Note: the PDK is modified. The flow below ran on ASAP7 with modified .lib files, in which the cells' delays, pin capacitances and power were randomly rescaled. The results are therefore not those of the original ASAP7. The other PDK files (.lef, .gds, wire RC) are unchanged.

$ cat src/rtl/basic_cpu_pkg.sv
// Shared definitions for the basic computer: widths, opcodes, execution-stage states.
package basic_cpu_pkg;

  localparam int AW_DEF = 12;
  localparam int DW_DEF = 16;

  localparam logic [2:0] OP_AND = 3'd0;
  localparam logic [2:0] OP_ADD = 3'd1;
  localparam logic [2:0] OP_LDA = 3'd2;
  localparam logic [2:0] OP_STA = 3'd3;
  localparam logic [2:0] OP_BUN = 3'd4;
  localparam logic [2:0] OP_BSA = 3'd5;
  localparam logic [2:0] OP_ISZ = 3'd6;
  localparam logic [2:0] OP_REG = 3'd7;

  typedef logic [2:0] state_t;
  localparam state_t ST_IDLE    = 3'd0;
  localparam state_t ST_IND_RD  = 3'd1;
  localparam state_t ST_IND_CAP = 3'd2;
  localparam state_t ST_RD      = 3'd3;
  localparam state_t ST_EXEC    = 3'd4;
  localparam state_t ST_WR      = 3'd5;
  localparam state_t ST_DONE    = 3'd6;

  // First state after the effective address is known.
  function automatic state_t dispatch(input logic [2:0] op);
    state_t st;
    case (op)
      OP_AND, OP_ADD, OP_LDA, OP_ISZ: st = ST_RD;
      OP_STA, OP_BSA:                 st = ST_WR;
      default:                        st = ST_DONE;
    endcase
    return st;
  endfunction

endpackage

$ cat src/rtl/mri_alu.sv
// Combinational datapath for memory-reference instructions: AND, 17-bit ADD, increment, zero-detect.
module mri_alu #(
  parameter int DW = 16
) (
  input  logic [DW-1:0] a_i,
  input  logic [DW-1:0] b_i,
  input  logic [DW-1:0] dr_i,
  output logic [DW-1:0] and_o,
  output logic [DW:0]   sum_o,
  output logic [DW-1:0] inc_o,
  output logic          zero_o
);

  assign and_o  = a_i & b_i;
  assign sum_o  = {1'b0, a_i} + {1'b0, b_i};
  assign inc_o  = b_i + {{(DW-1){1'b0}}, 1'b1};
  assign zero_o = (dr_i == {DW{1'b0}});

endmodule

$ cat src/rtl/mem_ref_exec.sv
// Memory-reference execution stage (AND/ADD/LDA/STA/BUN/BSA/ISZ) against a synchronous SRAM.
// Define INDIRECT_EN to honour the indirect-address bit (adds IND_RD/IND_CAP states).
module mem_ref_exec
  import basic_cpu_pkg::*;
#(
  parameter int AW = AW_DEF,
  parameter int DW = DW_DEF
) (
  input  logic          clk,
  input  logic          rst,
  input  logic          start,
  input  logic [2:0]    opcode,
  input  logic          ind,
  input  logic [AW-1:0] ar_in,
  input  logic [DW-1:0] ac_in,
  input  logic          e_in,
  input  logic [AW-1:0] pc_in,
  input  logic [DW-1:0] sram_rdata,
  output logic [AW-1:0] sram_addr,
  output logic [DW-1:0] sram_wdata,
  output logic          sram_we,
  output logic [DW-1:0] ac_out,
  output logic          e_out,
  output logic [AW-1:0] pc_out,
  output logic          busy,
  output logic          done,
  output logic          illegal
);

  state_t        state_q, state_d;
  logic [2:0]    opc_q, opc_d;
  logic [AW-1:0] ar_q, ar_d, pc_q, pc_d, pc_out_q, pc_out_d;
  logic [DW-1:0] ac_q, ac_d, dr_q, dr_d, ac_out_q, ac_out_d;
  logic          e_q, e_d, e_out_q, e_out_d;
  logic          busy_q, busy_d, done_q, done_d, illegal_q, illegal_d;

  logic [DW-1:0] and_s, inc_s;
  logic [DW:0]   sum_s;
  logic          dr_zero_s;

`ifndef INDIRECT_EN
  logic ind_unused_s;
  assign ind_unused_s = ind;
`endif

  mri_alu #(.DW(DW)) u_alu (
    .a_i   (ac_q),
    .b_i   (sram_rdata),
    .dr_i  (dr_q),
    .and_o (and_s),
    .sum_o (sum_s),
    .inc_o (inc_s),
    .zero_o(dr_zero_s)
  );

  // Next-state and datapath update for the execution FSM.
  always_comb begin
    state_d   = state_q;
    opc_d     = opc_q;
    ar_d      = ar_q;
    ac_d      = ac_q;
    e_d       = e_q;
    pc_d      = pc_q;
    dr_d      = dr_q;
    ac_out_d  = ac_out_q;
    e_out_d   = e_out_q;
    pc_out_d  = pc_out_q;
    busy_d    = busy_q;
    done_d    = 1'b0;
    illegal_d = 1'b0;
    case (state_q)
      ST_IDLE: begin
        if (start) begin
          opc_d  = opcode;
          ar_d   = ar_in;
          ac_d   = ac_in;
          e_d    = e_in;
          pc_d   = pc_in;
          busy_d = 1'b1;
`ifdef INDIRECT_EN
          if (ind) begin
            state_d = ST_IND_RD;
          end else begin
            state_d = dispatch(opcode);
          end
`else
          state_d = dispatch(opcode);
`endif
        end else begin
          state_d = ST_IDLE;
        end
      end
`ifdef INDIRECT_EN
      ST_IND_RD:  state_d = ST_IND_CAP;
      ST_IND_CAP: begin
        ar_d    = sram_rdata[AW-1:0];
        state_d = dispatch(opc_q);
      end
`endif
      ST_RD: state_d = ST_EXEC;
      ST_EXEC: begin
        state_d = ST_DONE;
        case (opc_q)
          OP_AND:  ac_d = and_s;
          OP_ADD:  {e_d, ac_d} = sum_s;
          OP_LDA:  ac_d = sram_rdata;
          OP_ISZ: begin
            dr_d    = inc_s;
            state_d = ST_WR;
          end
          default: state_d = ST_DONE;
        endcase
      end
      ST_WR: begin
        state_d = ST_DONE;
        if (opc_q == OP_BSA) begin
          pc_d = ar_q + {{(AW-1){1'b0}}, 1'b1};
        end else if (opc_q == OP_ISZ && dr_zero_s) begin
          pc_d = pc_q + {{(AW-1){1'b0}}, 1'b1};
        end else begin
          pc_d = pc_q;
        end
      end
      ST_DONE: begin
        // BUN resolves here so an indirect target captured in IND_CAP is used.
        if (opc_q == OP_BUN) begin
          pc_d     = ar_q;
          pc_out_d = ar_q;
        end else begin
          pc_out_d = pc_q;
        end
        ac_out_d  = ac_q;
        e_out_d   = e_q;
        done_d    = 1'b1;
        illegal_d = (opc_q == OP_REG);
        busy_d    = 1'b0;
        state_d   = ST_IDLE;
      end
      default: begin
        state_d = ST_IDLE;
        busy_d  = 1'b0;
      end
    endcase
  end

  // State and result registers.
  always_ff @(posedge clk or negedge rst) begin
    if (!rst) begin
      state_q   <= ST_IDLE;
      opc_q     <= 3'd0;
      ar_q      <= {AW{1'b0}};
      ac_q      <= {DW{1'b0}};
      e_q       <= 1'b0;
      pc_q      <= {AW{1'b0}};
      dr_q      <= {DW{1'b0}};
      ac_out_q  <= {DW{1'b0}};
      e_out_q   <= 1'b0;
      pc_out_q  <= {AW{1'b0}};
      busy_q    <= 1'b0;
      done_q    <= 1'b0;
      illegal_q <= 1'b0;
    end else begin
      state_q   <= state_d;
      opc_q     <= opc_d;
      ar_q      <= ar_d;
      ac_q      <= ac_d;
      e_q       <= e_d;
      pc_q      <= pc_d;
      dr_q      <= dr_d;
      ac_out_q  <= ac_out_d;
      e_out_q   <= e_out_d;
      pc_out_q  <= pc_out_d;
      busy_q    <= busy_d;
      done_q    <= done_d;
      illegal_q <= illegal_d;
    end
  end

  // SRAM port decoded from the state register; reset forces IDLE so the strobe drops at once.
  always_comb begin
    sram_addr  = {AW{1'b0}};
    sram_wdata = {DW{1'b0}};
    sram_we    = 1'b0;
    case (state_q)
      ST_IND_RD, ST_RD: sram_addr = ar_q;
      ST_WR: begin
        sram_addr = ar_q;
        sram_we   = 1'b1;
        case (opc_q)
          OP_STA:  sram_wdata = ac_q;
          OP_BSA:  sram_wdata = {{(DW-AW){1'b0}}, pc_q};
          OP_ISZ:  sram_wdata = dr_q;
          default: sram_wdata = {DW{1'b0}};
        endcase
      end
      default: sram_addr = {AW{1'b0}};
    endcase
  end

  assign ac_out  = ac_out_q;
  assign e_out   = e_out_q;
  assign pc_out  = pc_out_q;
  assign busy    = busy_q;
  assign done    = done_q;
  assign illegal = illegal_q;

endmodule

$ cat config.mk
export PLATFORM = asap7
export DESIGN_NAME = mem_ref_exec
export DESIGN_NICKNAME = d
export VERILOG_FILES = /design/src/rtl/basic_cpu_pkg.sv /design/src/rtl/mri_alu.sv /design/src/rtl/mem_ref_exec.sv
export SDC_FILE = /design/constraint.sdc
export NUM_CORES = 1
export LEC_CHECK = 0
export BUFFER_PORTS_ARGS = -buffer_cell BUFx2_ASAP7_75t_R
export CORE_MARGIN = 2.5
export CORE_UTILIZATION = 59
export CORNER = TC
export CTS_CLUSTER_SIZE = 30
export DETAILED_ROUTE_END_ITERATION = 7
export GPL_ROUTABILITY_DRIVEN = 0
export GPL_TIMING_DRIVEN = 0
export HOLD_SLACK_MARGIN = 5.0
export PLACE_DENSITY = 0.83
export REMOVE_ABC_BUFFERS = 1
export SLEW_MARGIN = 25
export SYNTH_ARGS = -nofsm -noshare
export SYNTH_HDL_FRONTEND = slang
export SYNTH_SLANG_ARGS = --single-unit
export TC_NLDM_LIB_FILES = /design/modified/asap7sc7p5t_AO_RVT_TT_nldm_211120.lib /design/modified/asap7sc7p5t_INVBUF_RVT_TT_nldm_220122.lib /design/modified/asap7sc7p5t_OA_RVT_TT_nldm_211120.lib /design/modified/asap7sc7p5t_SIMPLE_RVT_TT_nldm_211120.lib /design/modified/asap7sc7p5t_SEQ_RVT_TT_nldm_220123.lib
$ cat constraint.sdc
# times in ps, capacitances in fF
create_clock -name clk -period 802 [get_ports clk]
set_input_delay 80.2 -clock clk [delete_from_list [all_inputs] [get_ports clk]]
set_output_delay 80.2 -clock clk [all_outputs]
set_load 1 [all_outputs]
$ cat asap7_excerpts/config.mk
# Excerpt of asap7/config.mk
# The design's config.mk overrides what is set with ?=.
export DONT_USE_CELLS          = *x1p*_ASAP7* *xp*_ASAP7*
export DONT_USE_CELLS          += SDF* ICG*
export IO_PLACER_H             ?= M4
export IO_PLACER_V             ?= M5
export PLACE_DENSITY ?= 0.60
export MIN_ROUTING_LAYER       ?= M2
export MIN_CLK_ROUTING_LAYER   ?= M4
export MAX_ROUTING_LAYER       ?= M7
$ cat asap7_excerpts/tech.lef
# Excerpt of asap7/lef/asap7_tech_1x_201209.lef
LAYER M1
  TYPE ROUTING ;
  DIRECTION VERTICAL ;
  PITCH 0.036 ;
  WIDTH 0.018 ;
END M1
LAYER M2
  TYPE ROUTING ;
  DIRECTION HORIZONTAL ;
  WIDTH 0.018 ;
  PITCH 0.045 0.036 ;
END M2
LAYER M3
  TYPE ROUTING ;
  DIRECTION VERTICAL ;
  PITCH 0.036 ;
  WIDTH 0.018 ;
END M3
LAYER M4
  TYPE ROUTING ;
  DIRECTION HORIZONTAL ;
  PITCH 0.048 ;
  WIDTH 0.024 ;
END M4
LAYER M5
  TYPE ROUTING ;
  DIRECTION VERTICAL ;
  PITCH 0.048 ;
  WIDTH 0.024 ;
END M5
LAYER M6
  TYPE ROUTING ;
  DIRECTION HORIZONTAL ;
  PITCH 0.064 ;
  WIDTH 0.032 ;
END M6
LAYER M7
  TYPE ROUTING ;
  DIRECTION VERTICAL ;
  PITCH 0.064 ;
  WIDTH 0.032 ;
  TYPE ROUTING ;
  DIRECTION VERTICAL ;
END M7
# Excerpt of asap7/lef/asap7sc7p5t_28_R_1x_220121a.lef
SITE asap7sc7p5t
  CLASS CORE ;
  SIZE 0.054 BY 0.270 ;
END asap7sc7p5t
$ cat asap7_excerpts/setRC.tcl
# Excerpt of asap7/setRC.tcl
# Resistance in kohm and capacitance in fF, per um of wire. Final timing uses extracted values instead.
set_layer_rc -layer M2 -resistance 4.62311E-02 -capacitance 1.84542E-01
set_layer_rc -layer M3 -resistance 3.63251E-02 -capacitance 1.53955E-01
set_layer_rc -layer M4 -resistance 2.03083E-02 -capacitance 1.89434E-01
set_layer_rc -layer M5 -resistance 1.93005E-02 -capacitance 1.71593E-01
set_layer_rc -layer M6 -resistance 1.18619E-02 -capacitance 1.76146E-01
set_layer_rc -layer M7 -resistance 1.25311E-02 -capacitance 1.47030E-01
set_wire_rc -signal -resistance 3.23151E-02 -capacitance 1.73323E-01
set_wire_rc -clock -resistance 5.13971E-02 -capacitance 1.44549E-01
$ cat asap7_excerpts/modified/cells.lib
/* modified .lib (not the original values) */
/* Excerpt of the modified library that the flow read. It holds, for a selection of cell families,
   the type with the most total area after synthesis of the first run. Some cells of the worst setup
   path after synthesis of the first run are included. Delay tables are given for some arcs of that
   path, cut to the rows and columns near its slews and loads. Of an arc's conditions, only those
   that set its delay on the path are kept. Further tables are examples, with their first few index
   points only. All files have the units and conditions of the first. Everything else is left out.
   */
/* /design/modified/asap7sc7p5t_AO_RVT_TT_nldm_211120.lib (modified) */
library (asap7sc7p5t_AO_RVT_TT_nldm_211120) {
  delay_model : table_lookup;
  capacitive_load_unit (1,ff);
  leakage_power_unit : "1pW";
  time_unit : "1ps";
  voltage_unit : "1V";
  input_threshold_pct_fall : 50;
  input_threshold_pct_rise : 50;
  nom_voltage : 0.7;
  output_threshold_pct_fall : 50;
  output_threshold_pct_rise : 50;
  slew_lower_threshold_pct_fall : 10;
  slew_lower_threshold_pct_rise : 10;
  slew_upper_threshold_pct_fall : 90;
  slew_upper_threshold_pct_rise : 90;
  lu_table_template (delay_template_7x7_x1) {
    variable_1 : input_net_transition;
    variable_2 : total_output_net_capacitance;
  }
  power_lut_template (power_template_7x7_x1) {
    variable_1 : input_transition_time;
    variable_2 : total_output_net_capacitance;
  }
  cell (AO21x1_ASAP7_75t_R) {
    area : 0.08748;
    leakage_power () {
      value : 171.08;
    }
    pin (Y) {
      direction : output;
      function : "(A1 * A2) + (B)";
      max_capacitance : 46.08;
      internal_power () {
        related_pin : "B";
        when : "(!A1 * !A2)";
        rise_power (power_template_7x7_x1) {
          index_1 ("5, 10, 20");
          index_2 ("0.72, 1.44");
          values ( \
            "0.0960184, 0.0998697", \
            "0.0920664, 0.0957001", \
            "0.0881942, 0.0912567" \
          );
        }
      }
    }
    pin (A1) {
      direction : input;
      capacitance : 0.778435;
      rise_capacitance : 0.778435;
      fall_capacitance : 0.766471;
    }
    pin (A2) {
      direction : input;
      capacitance : 0.798028;
      rise_capacitance : 0.798028;
      fall_capacitance : 0.797454;
    }
    pin (B) {
      direction : input;
      capacitance : 0.799032;
      rise_capacitance : 0.790314;
      fall_capacitance : 0.799032;
    }
  }
  cell (AOI211x1_ASAP7_75t_R) {
    area : 0.17496;
    pin (Y) {
      direction : output;
      function : "(!A1 * !B * !C) + (!A2 * !B * !C)";
      max_capacitance : 46.08;
      timing () {
        related_pin : "A2";
        timing_sense : negative_unate;
        timing_type : combinational;
        cell_rise (delay_template_7x7_x1) {
          index_1 ("10, 20, 40");
          index_2 ("2.88, 5.76");
          values ( \
            "31.2724, 50.4793", \
            "33.7588, 53.0381", \
            "38.2564, 57.6317" \
          );
        }
      }
    }
    pin (A1) {
      direction : input;
      capacitance : 1.14989;
      rise_capacitance : 1.13871;
      fall_capacitance : 1.14989;
    }
    pin (A2) {
      direction : input;
      capacitance : 1.26708;
      rise_capacitance : 1.24498;
      fall_capacitance : 1.26708;
    }
    pin (B) {
      direction : input;
      capacitance : 1.23294;
      rise_capacitance : 1.21375;
      fall_capacitance : 1.23294;
    }
    pin (C) {
      direction : input;
      capacitance : 1.34987;
      rise_capacitance : 1.34987;
      fall_capacitance : 1.34891;
    }
  }
}
/* /design/modified/asap7sc7p5t_INVBUF_RVT_TT_nldm_220122.lib (modified) */
library (asap7sc7p5t_INVBUF_RVT_TT_nldm_211120) {
  lu_table_template (delay_template_7x7_x1) {
    variable_1 : input_net_transition;
    variable_2 : total_output_net_capacitance;
  }
  cell (BUFx2_ASAP7_75t_R) {
    area : 0.0729;
    leakage_power () {
      value : 264.666;
    }
    pin (Y) {
      direction : output;
      function : "A";
      max_capacitance : 92.16;
      timing () {
        related_pin : "A";
        timing_sense : positive_unate;
        timing_type : combinational;
        cell_rise (delay_template_7x7_x1) {
          index_1 ("5, 10, 20");
          index_2 ("1.44, 2.88, 5.76");
          values ( \
            "19.71, 23.5689, 30.5227", \
            "21.7789, 25.5568, 32.638", \
            "25.5389, 29.3422, 36.2654" \
          );
        }
      }
    }
    pin (A) {
      direction : input;
      capacitance : 0.678534;
      rise_capacitance : 0.678534;
      fall_capacitance : 0.678472;
    }
  }
  cell (INVx1_ASAP7_75t_R) {
    area : 0.04374;
    leakage_power () {
      value : 61.9021;
    }
    pin (Y) {
      direction : output;
      function : "!A";
      max_capacitance : 46.08;
      timing () {
        related_pin : "A";
        timing_sense : negative_unate;
        timing_type : combinational;
        cell_fall (delay_template_7x7_x1) {
          index_1 ("40, 80, 160");
          index_2 ("1.44, 2.88, 5.76");
          values ( \
            "18.3573, 25.3207, 36.1005", \
            "24.4294, 34.1925, 48.5568", \
            "32.1761, 45.6965, 65.6401" \
          );
        }
      }
    }
    pin (A) {
      direction : input;
      capacitance : 0.669522;
      rise_capacitance : 0.669522;
      fall_capacitance : 0.669219;
    }
  }
}
/* /design/modified/asap7sc7p5t_OA_RVT_TT_nldm_211120.lib (modified) */
library (asap7sc7p5t_OA_RVT_TT_nldm_211120) {
  lu_table_template (delay_template_7x7_x1) {
    variable_1 : input_net_transition;
    variable_2 : total_output_net_capacitance;
  }
  power_lut_template (power_template_7x7_x1) {
    variable_1 : input_transition_time;
    variable_2 : total_output_net_capacitance;
  }
  cell (OA211x2_ASAP7_75t_R) {
    area : 0.11664;
    pin (Y) {
      direction : output;
      function : "(A1 * B * C) + (A2 * B * C)";
      max_capacitance : 92.16;
      timing () {
        related_pin : "C";
        timing_sense : positive_unate;
        timing_type : combinational;
        when : "(A1 * A2 * B)";
        cell_fall (delay_template_7x7_x1) {
          index_1 ("5, 10, 20");
          index_2 ("1.44, 2.88");
          values ( \
            "55.1386, 61.1804", \
            "57.5854, 63.6623", \
            "62.735, 68.8054" \
          );
        }
      }
    }
    pin (A1) {
      direction : input;
      capacitance : 0.644281;
      rise_capacitance : 0.637722;
      fall_capacitance : 0.644281;
    }
    pin (A2) {
      direction : input;
      capacitance : 0.682319;
      rise_capacitance : 0.681979;
      fall_capacitance : 0.682319;
    }
    pin (B) {
      direction : input;
      capacitance : 0.519832;
      rise_capacitance : 0.519832;
      fall_capacitance : 0.511565;
    }
    pin (C) {
      direction : input;
      capacitance : 0.533879;
      rise_capacitance : 0.533879;
      fall_capacitance : 0.52253;
    }
  }
  cell (OA21x2_ASAP7_75t_R) {
    area : 0.10206;
    leakage_power () {
      value : 382.317;
    }
    pin (Y) {
      direction : output;
      function : "(A1 * B) + (A2 * B)";
      max_capacitance : 92.16;
      internal_power () {
        related_pin : "B";
        when : "(!A1 * A2)";
        rise_power (power_template_7x7_x1) {
          index_1 ("5, 10, 20");
          index_2 ("1.44, 2.88");
          values ( \
            "0.128724, 0.134944", \
            "0.12598, 0.132013", \
            "0.122879, 0.125671" \
          );
        }
      }
    }
    pin (A1) {
      direction : input;
      capacitance : 0.732183;
      rise_capacitance : 0.722231;
      fall_capacitance : 0.732183;
    }
    pin (A2) {
      direction : input;
      capacitance : 0.772056;
      rise_capacitance : 0.77078;
      fall_capacitance : 0.772056;
    }
    pin (B) {
      direction : input;
      capacitance : 0.755903;
      rise_capacitance : 0.755903;
      fall_capacitance : 0.745947;
    }
  }
}
/* /design/modified/asap7sc7p5t_SIMPLE_RVT_TT_nldm_211120.lib (modified) */
library (asap7sc7p5t_SIMPLE_RVT_TT_nldm_211120) {
  lu_table_template (delay_template_7x7_x1) {
    variable_1 : input_net_transition;
    variable_2 : total_output_net_capacitance;
  }
  cell (AND2x2_ASAP7_75t_R) {
    area : 0.08748;
    leakage_power () {
      value : 221.683;
    }
    pin (Y) {
      direction : output;
      function : "(A * B)";
      max_capacitance : 92.16;
      timing () {
        related_pin : "A";
        timing_sense : positive_unate;
        timing_type : combinational;
        cell_fall (delay_template_7x7_x1) {
          index_1 ("20, 40, 80");
          index_2 ("1.44, 2.88");
          values ( \
            "29.9951, 33.6672", \
            "37.831, 41.6088", \
            "49.5713, 53.6278" \
          );
        }
      }
    }
    pin (A) {
      direction : input;
      capacitance : 0.705656;
      rise_capacitance : 0.705656;
      fall_capacitance : 0.68635;
    }
    pin (B) {
      direction : input;
      capacitance : 0.76843;
      rise_capacitance : 0.767996;
      fall_capacitance : 0.76843;
    }
  }
  cell (MAJx2_ASAP7_75t_R) {
    area : 0.13122;
    leakage_power () {
      value : 324.458;
    }
    pin (Y) {
      direction : output;
      function : "(A * B) + (A * C) + (B * C)";
      max_capacitance : 92.16;
      timing () {
        related_pin : "C";
        timing_sense : positive_unate;
        timing_type : combinational;
        when : "(!A * B)";
        cell_fall (delay_template_7x7_x1) {
          index_1 ("20, 40");
          index_2 ("1.44, 2.88");
          values ( \
            "47.0931, 52.3924", \
            "54.8645, 60.147" \
          );
        }
      }
    }
    pin (A) {
      direction : input;
      capacitance : 0.639451;
      rise_capacitance : 0.639062;
      fall_capacitance : 0.639451;
    }
    pin (B) {
      direction : input;
      capacitance : 1.20665;
      rise_capacitance : 1.19708;
      fall_capacitance : 1.20665;
    }
    pin (C) {
      direction : input;
      capacitance : 1.02614;
      rise_capacitance : 1.02614;
      fall_capacitance : 1.02525;
    }
  }
  cell (NAND2x1_ASAP7_75t_R) {
    area : 0.08748;
    leakage_power () {
      value : 174.26;
    }
    pin (Y) {
      direction : output;
      function : "(!A) + (!B)";
      max_capacitance : 46.08;
      timing () {
        related_pin : "A";
        timing_sense : negative_unate;
        timing_type : combinational;
        cell_rise (delay_template_7x7_x1) {
          index_1 ("5, 10, 20");
          index_2 ("0.72, 1.44");
          values ( \
            "12.6601, 16.2764", \
            "14.7528, 18.4879", \
            "19.2159, 22.8805" \
          );
        }
      }
    }
    pin (A) {
      direction : input;
      capacitance : 1.29714;
      rise_capacitance : 1.29714;
      fall_capacitance : 1.2497;
    }
    pin (B) {
      direction : input;
      capacitance : 1.29733;
      rise_capacitance : 1.29538;
      fall_capacitance : 1.29733;
    }
  }
  cell (NOR2x1_ASAP7_75t_R) {
    area : 0.08748;
    leakage_power () {
      value : 162.484;
    }
    pin (Y) {
      direction : output;
      function : "(!A * !B)";
      max_capacitance : 46.08;
      timing () {
        related_pin : "A";
        timing_sense : negative_unate;
        timing_type : combinational;
        cell_rise (delay_template_7x7_x1) {
          index_1 ("5, 10");
          index_2 ("0.72, 1.44");
          values ( \
            "15.1937, 19.7867", \
            "17.6552, 22.2845" \
          );
        }
      }
    }
    pin (A) {
      direction : input;
      capacitance : 1.1816;
      rise_capacitance : 1.13722;
      fall_capacitance : 1.1816;
    }
    pin (B) {
      direction : input;
      capacitance : 1.20027;
      rise_capacitance : 1.20027;
      fall_capacitance : 1.19736;
    }
  }
  cell (OR3x1_ASAP7_75t_R) {
    area : 0.08748;
    leakage_power () {
      value : 188.682;
    }
    pin (Y) {
      direction : output;
      function : "(A) + (B) + (C)";
      max_capacitance : 46.08;
      timing () {
        related_pin : "A";
        timing_sense : positive_unate;
        timing_type : combinational;
        cell_rise (delay_template_7x7_x1) {
          index_1 ("5, 10, 20");
          index_2 ("0.72, 1.44, 2.88");
          values ( \
            "15.9656, 19.638, 26.6168", \
            "17.9765, 21.6419, 28.6318", \
            "21.4265, 25.1008, 32.0983" \
          );
        }
      }
    }
    pin (A) {
      direction : input;
      capacitance : 0.597424;
      rise_capacitance : 0.597424;
      fall_capacitance : 0.595306;
    }
    pin (B) {
      direction : input;
      capacitance : 0.558593;
      rise_capacitance : 0.54716;
      fall_capacitance : 0.558593;
    }
    pin (C) {
      direction : input;
      capacitance : 0.558881;
      rise_capacitance : 0.546383;
      fall_capacitance : 0.558881;
    }
  }
  cell (TIEHIx1_ASAP7_75t_R) {
    area : 0.04374;
    leakage_power () {
      value : 1.30648;
    }
    pin (H) {
      direction : output;
      function : "1";
    }
  }
  cell (XNOR2x2_ASAP7_75t_R) {
    area : 0.16038;
    leakage_power () {
      value : 324.056;
    }
    pin (Y) {
      direction : output;
      function : "(A * B) + (!A * !B)";
      max_capacitance : 92.16;
      timing () {
        related_pin : "B";
        timing_sense : negative_unate;
        timing_type : combinational;
        when : "!A";
        cell_fall (delay_template_7x7_x1) {
          index_1 ("5, 10, 20");
          index_2 ("1.44, 2.88");
          values ( \
            "60.0679, 66.4995", \
            "62.6791, 69.0511", \
            "67.2992, 73.7141" \
          );
        }
      }
    }
    pin (A) {
      direction : input;
      capacitance : 1.38117;
      rise_capacitance : 1.37512;
      fall_capacitance : 1.38117;
    }
    pin (B) {
      direction : input;
      capacitance : 1.33529;
      rise_capacitance : 1.33529;
      fall_capacitance : 1.18679;
    }
  }
}
/* /design/modified/asap7sc7p5t_SEQ_RVT_TT_nldm_220123.lib (modified) */
library (asap7sc7p5t_SEQ_RVT_TT_nldm_220123) {
  lu_table_template (delay_template_7x7) {
    variable_1 : input_net_transition;
    variable_2 : total_output_net_capacitance;
  }
  power_lut_template (passive_power_template_7x1) {
    variable_1 : input_transition_time;
  }
  cell (DFFASRHQNx1_ASAP7_75t_R) {
    area : 0.37908;
    leakage_power () {
      value : 551.14;
    }
    pin (QN) {
      direction : output;
      function : "IQN";
      max_capacitance : 46.08;
      timing () {
        related_pin : "CLK";
        timing_sense : non_unate;
        timing_type : rising_edge;
        cell_rise (delay_template_7x7) {
          index_1 ("5, 10");
          index_2 ("2.88, 5.76, 11.52");
          values ( \
            "70.2017, 85.4374, 111.658", \
            "72.0688, 87.3055, 113.526" \
          );
        }
      }
    }
    pin (CLK) {
      direction : input;
      capacitance : 0.680462;
      rise_capacitance : 0.680462;
      fall_capacitance : 0.677811;
      internal_power () {
        when : "(!D * !RESETN * !SETN * !QN)";
        rise_power (passive_power_template_7x1) {
          index_1 ("5, 10");
          values ( \
            "0.216281, 0.213927" \
          );
        }
      }
    }
    pin (D) {
      direction : input;
      capacitance : 0.825668;
      rise_capacitance : 0.825668;
      fall_capacitance : 0.82137;
    }
    pin (RESETN) {
      direction : input;
      capacitance : 1.08749;
      rise_capacitance : 1.08749;
      fall_capacitance : 1.08387;
    }
    pin (SETN) {
      direction : input;
      capacitance : 1.58679;
      rise_capacitance : 1.58354;
      fall_capacitance : 1.58679;
    }
    ff (IQN,IQNN) {
      clear : "!SETN";
      clocked_on : "CLK";
      next_state : "!D";
      preset : "!RESETN";
    }
  }
}
# results with the modified .lib
* Word-level counts from Yosys, hierarchy flattened
Index checks and enable logic that the tools add are counted.
** Storage, ports and cells
- Register bits after elaboration :: 95
- Input bits :: 64
- Output and inout bits :: 61
- Logic and storage cells :: 80
** Operators by class
- Add/subtract/negate cells :: 4
- Equal/unequal tests :: 21
- Multiplexer cells :: 23
- Bitwise operators :: 2
- Reductions and logical operators :: 17
** Operators by type and width (number)
- $pmux 16 s3 :: 2
- $mux 12 :: 5
- $pmux 12 s3 :: 1
- $mux 16 :: 2
- $pmux 16 s2 :: 1
- $eq 3x3->1 const B :: 9
- $add 12x1->12 const B :: 2
- $add 16x16->17 :: 1
- $add 16x1->16 const B :: 1
- $and 16x16->16 :: 1
- $logic_not 16->1 :: 1
- $eq 3x2->1 const B :: 5
- $pmux 3 s4 :: 1
- $eq 3x1->1 const B :: 3
- $logic_not 3->1 :: 3
- $reduce_and 3->1 :: 3
- $mux 1 :: 6
- $pmux 3 s2 :: 1
- $reduce_and 2->1 :: 3
- $reduce_or 3->1 :: 2
- $ne 2x2->1 const B :: 2
- $ne 4x2->1 const B :: 1
- $pmux 1 s2 :: 2
- $reduce_or 4->1 :: 1
- other kinds (8) :: 8

* Longest topological paths before layout
Gate-level depths: netlist of the first run.
- Word-level depth :: 5
- Mapped depth :: 11

* Cells and area by module
A second synthesis of the first run with hierarchy kept.
** Second synthesis, totals
- Cells, all modules :: 833
- Area total of the unflattened synthesis :: 108.169 um2
** Modules (own cells, without submodules)
- mem_ref_exec :: instances 1, cells an instance 665, area an instance 88.049 um2
- mri_alu :: instances 1, cells an instance 168, area an instance 20.120 um2

* Least setup slack after synthesis of the first run
Ideal clock, no wire load.
- Path kind :: reg2reg
- Start point :: register ac_q[0]
- End point :: register ac_q[12]
- Library setup time :: 8.3 ps
- Data arrival time :: 594.4 ps
- Required time :: 793.7 ps
- Path slack :: 199.3 ps
- Cell stages (with the launch flop) :: 12
- Buffers on the path :: 0
- Period minus slack after synthesis :: 602.7 ps
- Cells stage by stage :: DFFASRHQNx1 -> INVx1 -> AND2x2 -> FAx1 -> INVx1 -> MAJx2 -> AOI211x1 -> OA31x2 -> OA31x2 -> XNOR2x2 -> AO221x1 -> OA211x2
** Between the ends
- Cells in the longest elaborated chain, start to end :: 3
** RTL lines
- start, declared :: line mem_ref_exec.sv:33 : logic [DW-1:0] ac_q, ac_d, dr_q, dr_d, ac_out_q, ac_out_d;
- start signal, assigned :: line mem_ref_exec.sv:152 : ac_q <= {DW{1'b0}};
- $add 16x16->17 :: line mri_alu.sv:15 : assign sum_o = {1'b0, a_i} + {1'b0, b_i};
- $pmux 16 s3 :: line mem_ref_exec.sv:103 : case (opc_q)
- $pmux 16 s2 :: line mem_ref_exec.sv:71 : case (state_q)
No other way between the ends.
A chain may end at the register's enable or synchronous reset.

* Worst setup path after layout of the first run
- Start point :: register state_q[2]
- End point :: register pc_q[11]
** Between the ends
- Cells in the longest elaborated chain, start to end :: 3
- Elaborated cells between the ends (all ways) :: 8
- Classes of those cells :: 4 x eq/ne; 1 x mux; 3 x reduce/logical
** RTL lines
- start, declared :: line mem_ref_exec.sv:30 : state_t state_q, state_d;
- start signal, assigned :: line mem_ref_exec.sv:163 : state_q <= state_d;
- $eq 3x3->1 / $logic_not 3->1 (equally long branches) :: line mem_ref_exec.sv:71
- $ne 3x3->1 (no line) (tied with other cells)
- $reduce_and 3->1 (no line)
- end signal, assigned :: line mem_ref_exec.sv:154 : pc_q <= {AW{1'b0}};
- end signal, assigned :: line mem_ref_exec.sv:168 : pc_q <= pc_d;
- end, declared :: line mem_ref_exec.sv:32 : logic [AW-1:0] ar_q, ar_d, pc_q, pc_d, pc_out_q, pc_out_d;
Several ways; a longest one is shown, not always the timed one.

* Cells and area after synthesis of the first run, for the excerpt's cell types
** Instances and area
- DFFASRHQNx1 :: number 95, area 36.013 um2
- AO21x1 :: number 88, area 7.698 um2
- OA21x2 :: number 65, area 6.634 um2
- NAND2x1 :: number 53, area 4.636 um2
- AND2x2 :: number 50, area 4.374 um2
- XNOR2x2 :: number 26, area 4.170 um2
- NOR2x1 :: number 44, area 3.849 um2
- INVx1 :: number 86, area 3.762 um2
- OA211x2 :: number 30, area 3.499 um2
- BUFx2 :: number 44, area 3.208 um2
- OR3x1 :: number 34, area 2.974 um2
- MAJx2 :: number 7, area 0.919 um2
- AOI211x1 :: number 4, area 0.700 um2
- TIEHIx1 :: number 1, area 0.044 um2
- types not in the excerpt (30) :: number 197, area 24.873 um2
- total :: number 824, area 107.353 um2

* Worst setup path after synthesis of the first run, arc by arc
Ideal clock, no wire load.
** Start of the path
- Path kind :: reg2reg
- Launch clock arrival :: 0.0 ps
** Arc by arc
- DFFASRHQNx1 :: pins CLK->QN, edges rise->rise, input transition 0.0 ps, fanout 4, output load 3.92 fF, cell delay 73.8 ps, output arrival 73.8 ps
- INVx1 :: pins A->Y, edges rise->fall, input transition 51.8 ps, fanout 3, output load 2.06 fF, cell delay 23.5 ps, output arrival 97.4 ps
- AND2x2 :: pins A->Y, edges fall->fall, input transition 26.3 ps, fanout 2, output load 2.85 fF, cell delay 36.1 ps, output arrival 133.5 ps
- FAx1 :: pins CI->CON, edges fall->rise, input transition 17.4 ps, fanout 3, output load 2.27 fF, cell delay 51.9 ps, output arrival 185.3 ps
- INVx1 :: pins A->Y, edges rise->fall, input transition 91.7 ps, fanout 3, output load 2.62 fF, cell delay 34.0 ps, output arrival 219.3 ps
- MAJx2 :: pins C->Y, edges fall->fall, input transition 38.7 ps, fanout 2, output load 2.29 fF, cell delay 57.5 ps, output arrival 276.8 ps
- AOI211x1 :: pins A2->Y, edges fall->rise, input transition 22.7 ps, fanout 3, output load 3.50 fF, cell delay 38.5 ps, output arrival 315.3 ps
- OA31x2 :: pins A2->Y, edges rise->rise, input transition 63.8 ps, fanout 4, output load 4.18 fF, cell delay 73.4 ps, output arrival 388.7 ps
- OA31x2 :: pins A3->Y, edges rise->rise, input transition 38.5 ps, fanout 1, output load 1.34 fF, cell delay 51.3 ps, output arrival 440.1 ps
- XNOR2x2 :: pins B->Y, edges rise->fall, input transition 19.9 ps, fanout 1, output load 0.72 fF, cell delay 64.1 ps, output arrival 504.2 ps
- AO221x1 :: pins B1->Y, edges fall->fall, input transition 17.5 ps, fanout 1, output load 0.52 fF, cell delay 33.5 ps, output arrival 537.7 ps
- OA211x2 :: pins C->Y, edges fall->fall, input transition 13.3 ps, fanout 1, output load 0.82 fF, cell delay 56.7 ps, output arrival 594.4 ps
** End of the path
- Data arrival time :: 594.4 ps
- Required time :: 793.7 ps
- Path slack :: 199.3 ps

# results with the modified .lib
==> results.toml, run 1 <==
[die]
fp-row-count = 49
die_w_um = 18.5
core_area_um2 = 178
die_h_um = 18.5
boundaryPins = 125
initial_core_util = 0.603
dieArea_um2 = 342

[grt]
grt_pass1_wl_um = 4010
grt_max_degree = 38
grt_pass1_vias = 7511
grt_usage = 0.0908
overflow = 0

[timing]
tightest_slew_ps = 219
fmax_ghz = 1.38
max_slew_margin = 0.314
report.final.slew_viol_count = 0
final.setup_skew_ps = 7.49
hold_viol_final = 0
setup_viol = 0
fin_crit_sh = 0.905
tns_ps = 0
period_minus_slack_ps = 726
rsz0062_at_grt = "false"

[synth]
ys_async_sr_fraction = 1.00
ys_types = 44
syn_inst = 824
synth_seq_area_share = 0.335
synth-seq-cells = 95
avgSynthCellArea_um2 = 0.130
ys_warn_count = 1
syn_area_um2 = 107
ys.flop_type = "DFFASRHQNx1"

[routing]
drc_errors = 0
drtIter0Drc = 219
postRouteAntennaNets = 0
vias = 8508
wire_per_inst_um = 2.37
vias_per_cell = 7.60
firstDrtPassIters = 4
routed_wl_um = 2650

[worst_setup_path]
crit_arrival_ps = 803
endpoint_kind = "register"
cp_slowest_stage_delay_ps = 120
crit_buf_inv = 6
cp_common_cell = "BUFx3"
cp.required_ps = 879
cp_slowest_cell = "DFFASRHQNx1"
startpoint_type = "register"
critPathTopFamily = "buffers and inverters"
crit_fanout = 12
crit_chain = "NOR2x1 -> BUFx3 -> BUFx3 -> BUFx3 -> NAND2x1 -> BUFx4f -> BUFx4f -> INVx1 -> OA211x2 -> AO21x1 -> AO21x1 -> OR3x1"
critPathKind = "reg2reg"

[run]
drv_cap = 0

[power_and_ir_drop]
power.density_nw_per_um2 = 8220
ir_worst_vdd_mv = 2.31
p_leak_nw = 160
power_w = 0.00101

[clock_tree]
tritoncts = "done"
cts_buffers = 9
cts.sink_count = 95
clk_path_buf_depth = 2
insertion_delay_ps = 85
cts-root-buf = "BUFx4"
path_clk_slew_ps = 40
htreeDepth = 3
postCtsSetupRepairBufs = 0

[place]
portBuffers = 123
hpwl_um = 2080

[min_path]
hold_path_class = "in2async"

[layout]
nets = 1083
nFillCells = 1012
drive_gt1_frac = 0.390
area_growth_syn_to_layout_pct = 14.8
n_antenna_cell = 0

[run_status]
status = "complete, no violations"
[final cells by class]
class / count / area, µm² / share of cell area
clock buffer: 10 / 0.991 / 0.00805
multi-input combinational: 579 / 62.3 / 0.506
timing repair buffer: 149 / 12.6 / 0.102
inverter: 89 / 3.95 / 0.0321
tap: 98 / 2.86 / 0.0232
tie: 95 / 4.16 / 0.0337
sequential: 95 / 36.0 / 0.292
clock inverter: 5 / 0.379 / 0.00308
[flip-flops by register name, indices dropped and copies added, names as in the netlist, 3 cells and up]
signal and cells:
ac_q 16, ac_out 16, opc_q 3, ar_q 12
pc_out 12, pc_q 12, dr_q 16, state_q 3
[where the power goes]
group	leakage, nW	switching [W]	total [W]	internal [W]
clock	2.71	0.0000630	0.0000755	0.0000125
combinational	125	0.000391	0.000646	0.000255
sequential	32.3	0.0000984	0.000291	0.000192
[metrics by stage]
stage / hold WS, ps / utilization / cell area [µm²] / worst slack (ps) / instances
after global placement: 73.8 / 0.665 / 118 / -230 / 1079
after global routing: 5.56 / 0.693 / 123 / 60.8 / 1120
after detailed placement: 74.7 / 0.682 / 121 / 98.5 / 1100
final: 8.33 / 0.693 / 123 / 76.1 / 1120
after CTS: 6.97 / 0.690 / 123 / 83.4 / 1116
after floorplan: 57.3 / - / 106 / -38.9 / 858
[routing by layer]
| layer | GRT usage | up-vias | wire length, µm |
|---|---|---|---|
| M1 | - | 3142 | - |
| M2 | 0.198 | 4644 | 889 |
| M3 | 0.186 | 637 | 1310 |
| M4 | 0.0246 | 85 | 318 |
| M5 | 0.0324 | 0 | 129 |
| M6 | 0 | 0 | 0 |
| M7 | 0 | - | 0 |
[cell usage after synthesis (4+ instances only)]
cell	n	area share
AOI21x1	21	0.023
XOR2x2	7	0.010
MAJx2	7	0.0086
AND2x2	50	0.041
AND4x1	12	0.011
OA21x2	65	0.062
XNOR2x1	4	0.0065
OR3x1	34	0.028
OA22x2	17	0.023
AOI211x1	4	0.0065
NAND2x1	53	0.043
OAI21x1	10	0.011
XNOR2x2	26	0.039
AND3x1	21	0.017
INVx1	86	0.035
AND3x2	4	0.0038
OR2x2	14	0.011
AO21x1	88	0.072
OAI22x1	15	0.020
AO221x1	20	0.027
OA31x2	8	0.016
OA211x2	30	0.033
AND5x1	4	0.0043
OR4x1	8	0.0076
DFFASRHQNx1	95	0.34
BUFx2	44	0.030
BUFx3	9	0.0073
NOR2x1	44	0.036
[timing repair]
| item | in CTS | in global routing |
|---|---|---|
| hold buffers | 1 | 0 |
| resized for setup | 0 | 0 |
| hold endpoints to repair | 22 | 0 |
[kinds of logic after synthesis]
| family | count (synthesis) | share of synthesized area |
|---|---|---|
| other | 1 | 0.000407 |
| AND/OR/NAND/NOR | 248 | 0.209 |
| flip-flops | 95 | 0.335 |
| adder cells (fa/ha/maj) | 8 | 0.0105 |
| buffers and inverters | 149 | 0.0838 |
| AO/OA/AOI/OAI | 286 | 0.305 |
| XOR/XNOR | 37 | 0.0558 |
[final timing paths]
kind / startpoint / endpoint / slack [ps] / cells after the start
min in group clk: ar_in[6] / ar_q[6] / 15 / 2
hold reg to reg: dr_q[6] / dr_q[6] / 73 / 1
max in group asynchronous: rst / ac_q[7] / 648 / 4
hold / removal: rst / pc_out[9] / 8 / 2
setup / recovery: state_q[2] / pc_q[11] / 76 / 12
setup reg to reg: state_q[2] / pc_q[11] / 76 / 12
[cells in the final DEF, fill, tap and decap left out, types with 34 or more instances in the layout]
| master | netlist | layout |
|---|---|---|
| NAND2x1 | 53 | 53 |
| NOR2x1 | 44 | 44 |
| DFFASRHQNx1 | 95 | 95 |
| OR3x1 | 34 | 34 |
| OA21x2 | 65 | 65 |
| INVx1 | 86 | 86 |
| AO21x1 | 88 | 88 |
| AND2x2 | 50 | 50 |
| TIEHIx1 | 1 | 95 |
| BUFx2 | 44 | 124 |
Power figures use the tool's default switching activity.
==> inputs of run 2 (changes only) <==
- CTS_BUF_LIST: default -> BUFx4_ASAP7_75t_R BUFx8_ASAP7_75t_R BUFx16f_ASAP7_75t_R
# results with the modified .lib
==> run 2 against run 1 <==
  * Cell count unchanged
  * Global-route usage about the same
  * Routed wire length unchanged
  * Via count up 0.16%
  * Sequential power about the same
==> results.toml, run 2 (synthesis gave the netlist of run 1 again) <==
[clock_tree]
insertion_delay_ps = 87
cts-root-buf = "BUFx4"
cts.sink_count = 95
ctsResizeCount = 0
htreeDepth = 3
cts_buffers = 9
clk_path_buf_depth = 2
path_clk_slew_ps = 40
tritoncts = "done"

[layout]
drive_gt1_frac = 0.390
final_cell_mix = "123 x BUFx2, 95 x DFFASRHQNx1, 95 x TIEHIx1"
nets = 1083
area_growth_syn_to_layout_pct = 14.8
multiInputGateArea_um2 = 62.3
ff_latch_area_um2 = 36.0
fin_area_um2 = 123
n_antenna_cell = 0
nFillCells = 1010
layout_commonest_cell = "BUFx2"

[worst_setup_path]
cp_slowest_cell = "DFFASRHQNx1"
cp_common_cell = "BUFx3"
crit_buf_inv = 6
critPathKind = "reg2reg"
endpoint_kind = "register"
crit_chain = "NOR2x1 -> BUFx3 -> BUFx3 -> BUFx3 -> NAND2x1 -> BUFx4f -> BUFx4f -> INVx1 -> OA211x2 -> AO21x1 -> AO21x1 -> OR3x1"
crit_arrival_ps = 800
startpoint_type = "register"
cp_slowest_stage_delay_ps = 119
critPathTopFamily = "buffers and inverters"
cp.required_ps = 879
crit_fanout = 12

[timing]
tns_ps = 0
report.final.slew_viol_count = 0
period_minus_slack_ps = 723
tightest_slew_ps = 218
hold_viol_final = 0
max_slew_margin = 0.319
setup_viol = 0
final.setup_skew_ps = 9.46
fmax_ghz = 1.38
fin_crit_sh = 0.901
rsz0062_at_grt = "false"

[run_status]
status = "complete, no violations"

[grt]
m3_usage = 0.186
grt_pass1_wl_um = 4010
overflow = 0
grt_max_degree = 38
busiest_layer = "M2"
grt_usage = 0.0909
use_m4 = 0.0246
global_route.usage.m2 = 0.198
grt_pass1_vias = 7507

[routing]
firstDrtPassIters = 5
wl_m2_um = 884
drtIter0Drc = 227
vias_per_cell = 7.61
wire_per_inst_um = 2.37
drc_errors = 0
routed_wl_um = 2650
vias = 8522
postRouteAntennaNets = 0
wl_m4_um = 322
wl_m3_um = 1300

[run]
drv_cap = 0

[place]
hpwl_um = 2080
post_dp_cell_area_um2 = 121
portBuffers = 123

[power_and_ir_drop]
p_leak_nw = 160
power.density_nw_per_um2 = 8210
ir_worst_vdd_mv = 2.30

[die]
dieArea_um2 = 342
die_h_um = 18.5
initial_core_util = 0.603
die_w_um = 18.5
core_area_um2 = 178
boundaryPins = 125
fp-row-count = 49

[min_path]
hold_path_class = "in2async"
==> run 2: area by class of cell <==
cell class              count  share of cell area
clock buffers              10             0.00828
well taps                  98              0.0232
multi-input cells         579               0.506
inverters                  89              0.0321
clock inverters             5             0.00308
tie cells                  95              0.0337
flip-flops and latches     95               0.292
repair buffers            149               0.102
==> run 2: routing by layer <==
metal,share of wire,up-vias
M1,-,3142
M3,0.49,626
M6,0,0
M7,0,-
M4,0.12,95
M2,0.33,4659
M5,0.054,0
==> run 2: worst paths after layout <==
kind | from | to | slack [ps] | cells after the start
worst min register to register | dr_q[6] | dr_q[6] | 73 | 1
min in group clk | ar_in[6] | ar_q[6] | 14 | 2
worst min-delay path | rst | pc_out[9] | 8 | 2
worst max-delay path | state_q[2] | pc_q[11] | 79 | 12
worst max register to register | state_q[2] | pc_q[11] | 79 | 12
max in group asynchronous | rst | dr_q[2] | 647 | 4
==> run 2: stage by stage <==
| stage | total power [W] | hold slack [ps] | util | instances | setup slack (ps) |
|---|---|---|---|---|---|
| after floorplan | 0.000816 | 57.3 | - | 858 | -38.9 |
| after global placement | 0.000917 | 73.8 | 0.665 | 1079 | -230 |
| after detailed placement | 0.000935 | 74.7 | 0.682 | 1100 | 98.5 |
| after CTS | 0.00101 | 6.61 | 0.690 | 1116 | 83.4 |
| after global routing | 0.00105 | 5.06 | 0.693 | 1120 | 60.8 |
| final | 0.00101 | 7.91 | 0.693 | 1120 | 79.3 |
==> run 2: report_power, final <==
part	internal (W)	leakage [nW]	switching [W]
logic	0.000255	125	0.000390
clock network	0.0000130	2.81	0.0000628
registers	0.000192	32.3	0.0000988
total	0.000460	160	0.000552
==> run 2: timing repair <==
action / 4_1_cts / 5_1_grt
setup buffers: 0 / 0
hold buffers: 1 / 0
endpoints found under the hold margin: 22 / 0
==> inputs of run 3 (changes only) <==
- CORE_UTILIZATION: 59 -> 60
- PLACE_DENSITY: 0.83 -> 0.85
- clock period: 802 -> 910 ps (I/O delays scaled with it)
# results with the modified .lib
==> run 3 against run 2 <==
  * First-iteration DRC count up 30%
  * Sequential share of layout area down 0.11 points
  * Setup slack better by 130 ps
  * Critical path depth down 6
  * Core utilization up 2.3 points
  * Combinational power down 12%
  * Clock power down 3.8%
  * Via count up 0.15%
  * Critical endpoint is now sram_wdata[10]
  * Largest power group unchanged
==> results.toml, run 3 (synthesis gave the netlist of run 1 again) <==
[layout]
layout_commonest_cell = "BUFx2"
final_cell_mix = "123 x BUFx2, 95 x DFFASRHQNx1, 95 x TIEHIx1"
fin_util = 0.716
n_antenna_cell = 0
nets = 1082
nFillCells = 974
area_growth_syn_to_layout_pct = 15.2
drive_gt1_frac = 0.390

[grt]
grt_pass1_vias = 7480
grt_usage = 0.0909
overflow = 0
grt_max_degree = 43
grt_pass1_wl_um = 3990

[place]
portBuffers = 123
hpwl_um = 2060
pre_cts_slack_ps = 244

[routing]
drtIter0Drc = 294
vias = 8535
wl_m3_um = 1250
firstDrtPassIters = 4
postRouteAntennaNets = 0
vias_per_cell = 7.63
wl_m4_um = 356
wire_per_inst_um = 2.36
wl_m2_um = 901
drc_errors = 0
routed_wl_um = 2640

[power_and_ir_drop]
p_leak_nw = 160
power.density_nw_per_um2 = 7260
power_w = 0.000898
p_int_w = 0.000406
switching_share = 0.548
p_sw_w = 0.000492
ir_worst_vdd_mv = 1.92
pwr-share-clk = 0.081
p_seq_frac = 0.286
p_comb_frac = 0.633

[die]
die_w_um = 18.4
dieArea_um2 = 338
initial_core_util = 0.621
boundaryPins = 125
die_h_um = 18.4
core_area_um2 = 173
fp-row-count = 48

[min_path]
hold_path_class = "in2async"

[timing]
tightest_slew_ps = 237
max_slew_margin = 0.259
period_minus_slack_ps = 701
tns_ps = 0
fmax_ghz = 1.43
report.final.slew_viol_count = 0
postLayoutSetupSlackWorst_ps = 209
rsz0062_at_grt = "false"
fin_crit_sh = 0.771
setup_viol = 0
hold_slack_ps = 12.9
hold_viol_final = 0
final.setup_skew_ps = 8.05

[clock_tree]
ctsResizeCount = 0
postCtsSetupRepairBufs = 0
cts-root-buf = "BUFx4"
path_clk_slew_ps = 44
cts_hold_buf = 1
clk_path_buf_depth = 2
cts.sink_count = 95
htreeDepth = 3
insertion_delay_ps = 87
cts_buffers = 9
tritoncts = "done"

[worst_setup_path]
r2r_setup_slack_ps = 223
r2r_end = "pc_q[11]"
endpoint_kind = "output pin"
startpoint_type = "register"
rr_worst_depth = 12
critPathTopFamily = "simple AND/OR/NAND/NOR gates"
crit_fanout = 15
crit_chain = "INVx1 -> NAND2x1 -> OA22x2 -> OAI22x1 -> AND2x2 -> BUFx2"
r2r_start = "state_q[2]"
cp_slowest_cell = "DFFASRHQNx1"
critPathKind = "reg2out"
cp.required_ps = 819
crit_arrival_ps = 610
crit_buf_inv = 2
cp_slowest_stage_delay_ps = 142

[run]
drv_cap = 0

[run_status]
status = "complete, no violations"
==> run 3: metal layers <==
metal  GRT usage  share of wire  vias to the layer above
M3         0.177           0.47                      684
M2         0.202           0.34                     4624
M1             -              -                     3141
M6             0        0.00076                        0
M4        0.0324           0.14                       84
M5        0.0330          0.048                        2
M7             0              0                        -
==> run 3: cell type report <==
type                            instances  area, µm²  area share
Clock buffer                            9      0.919     0.00743
Clock inverter                          7       1.11     0.00896
Inverter                               89       3.95      0.0319
Multi-Input combinational cell        579       62.3       0.504
Sequential cell                        95       36.0       0.291
Tap cell                               96       2.80      0.0226
Tie cell                               95       4.16      0.0336
Timing Repair Buffer                  148       12.4       0.101
==> run 3: how the worst max path moves through the flow <==
stage | from | end | slack (ps) | depth (start not counted)
after floorplan | state_q[2] | pc_q[11] | 69 | 7
after CTS | opc_q[0] | sram_wdata[4] | 214 | 6
after global placement | state_q[2] | pc_q[11] | -120 | 7
final | opc_q[0] | sram_wdata[10] | 209 | 6
after detailed placement | opc_q[0] | pc_q[10] | 244 | 8
after global routing | opc_q[0] | sram_wdata[4] | 187 | 6
==> run 3: through the flow <==
stage	cells	instance area [µm²]
after floorplan	858	106
after global placement	1077	118
after detailed placement	1099	121
after CTS	1116	123
after global routing	1118	124
final	1118	124
==> run 3: power groups by stage <==
stage	combinational (W)	sequential (W)	clock [W]
finish	0.000569	0.000257	0.0000729
global route	0.000592	0.000260	0.0000773
CTS	0.000566	0.000255	0.0000735
detailed placement	0.000564	0.000259	0
global placement	0.000540	0.000267	0
floorplan	0.000467	0.000252	0
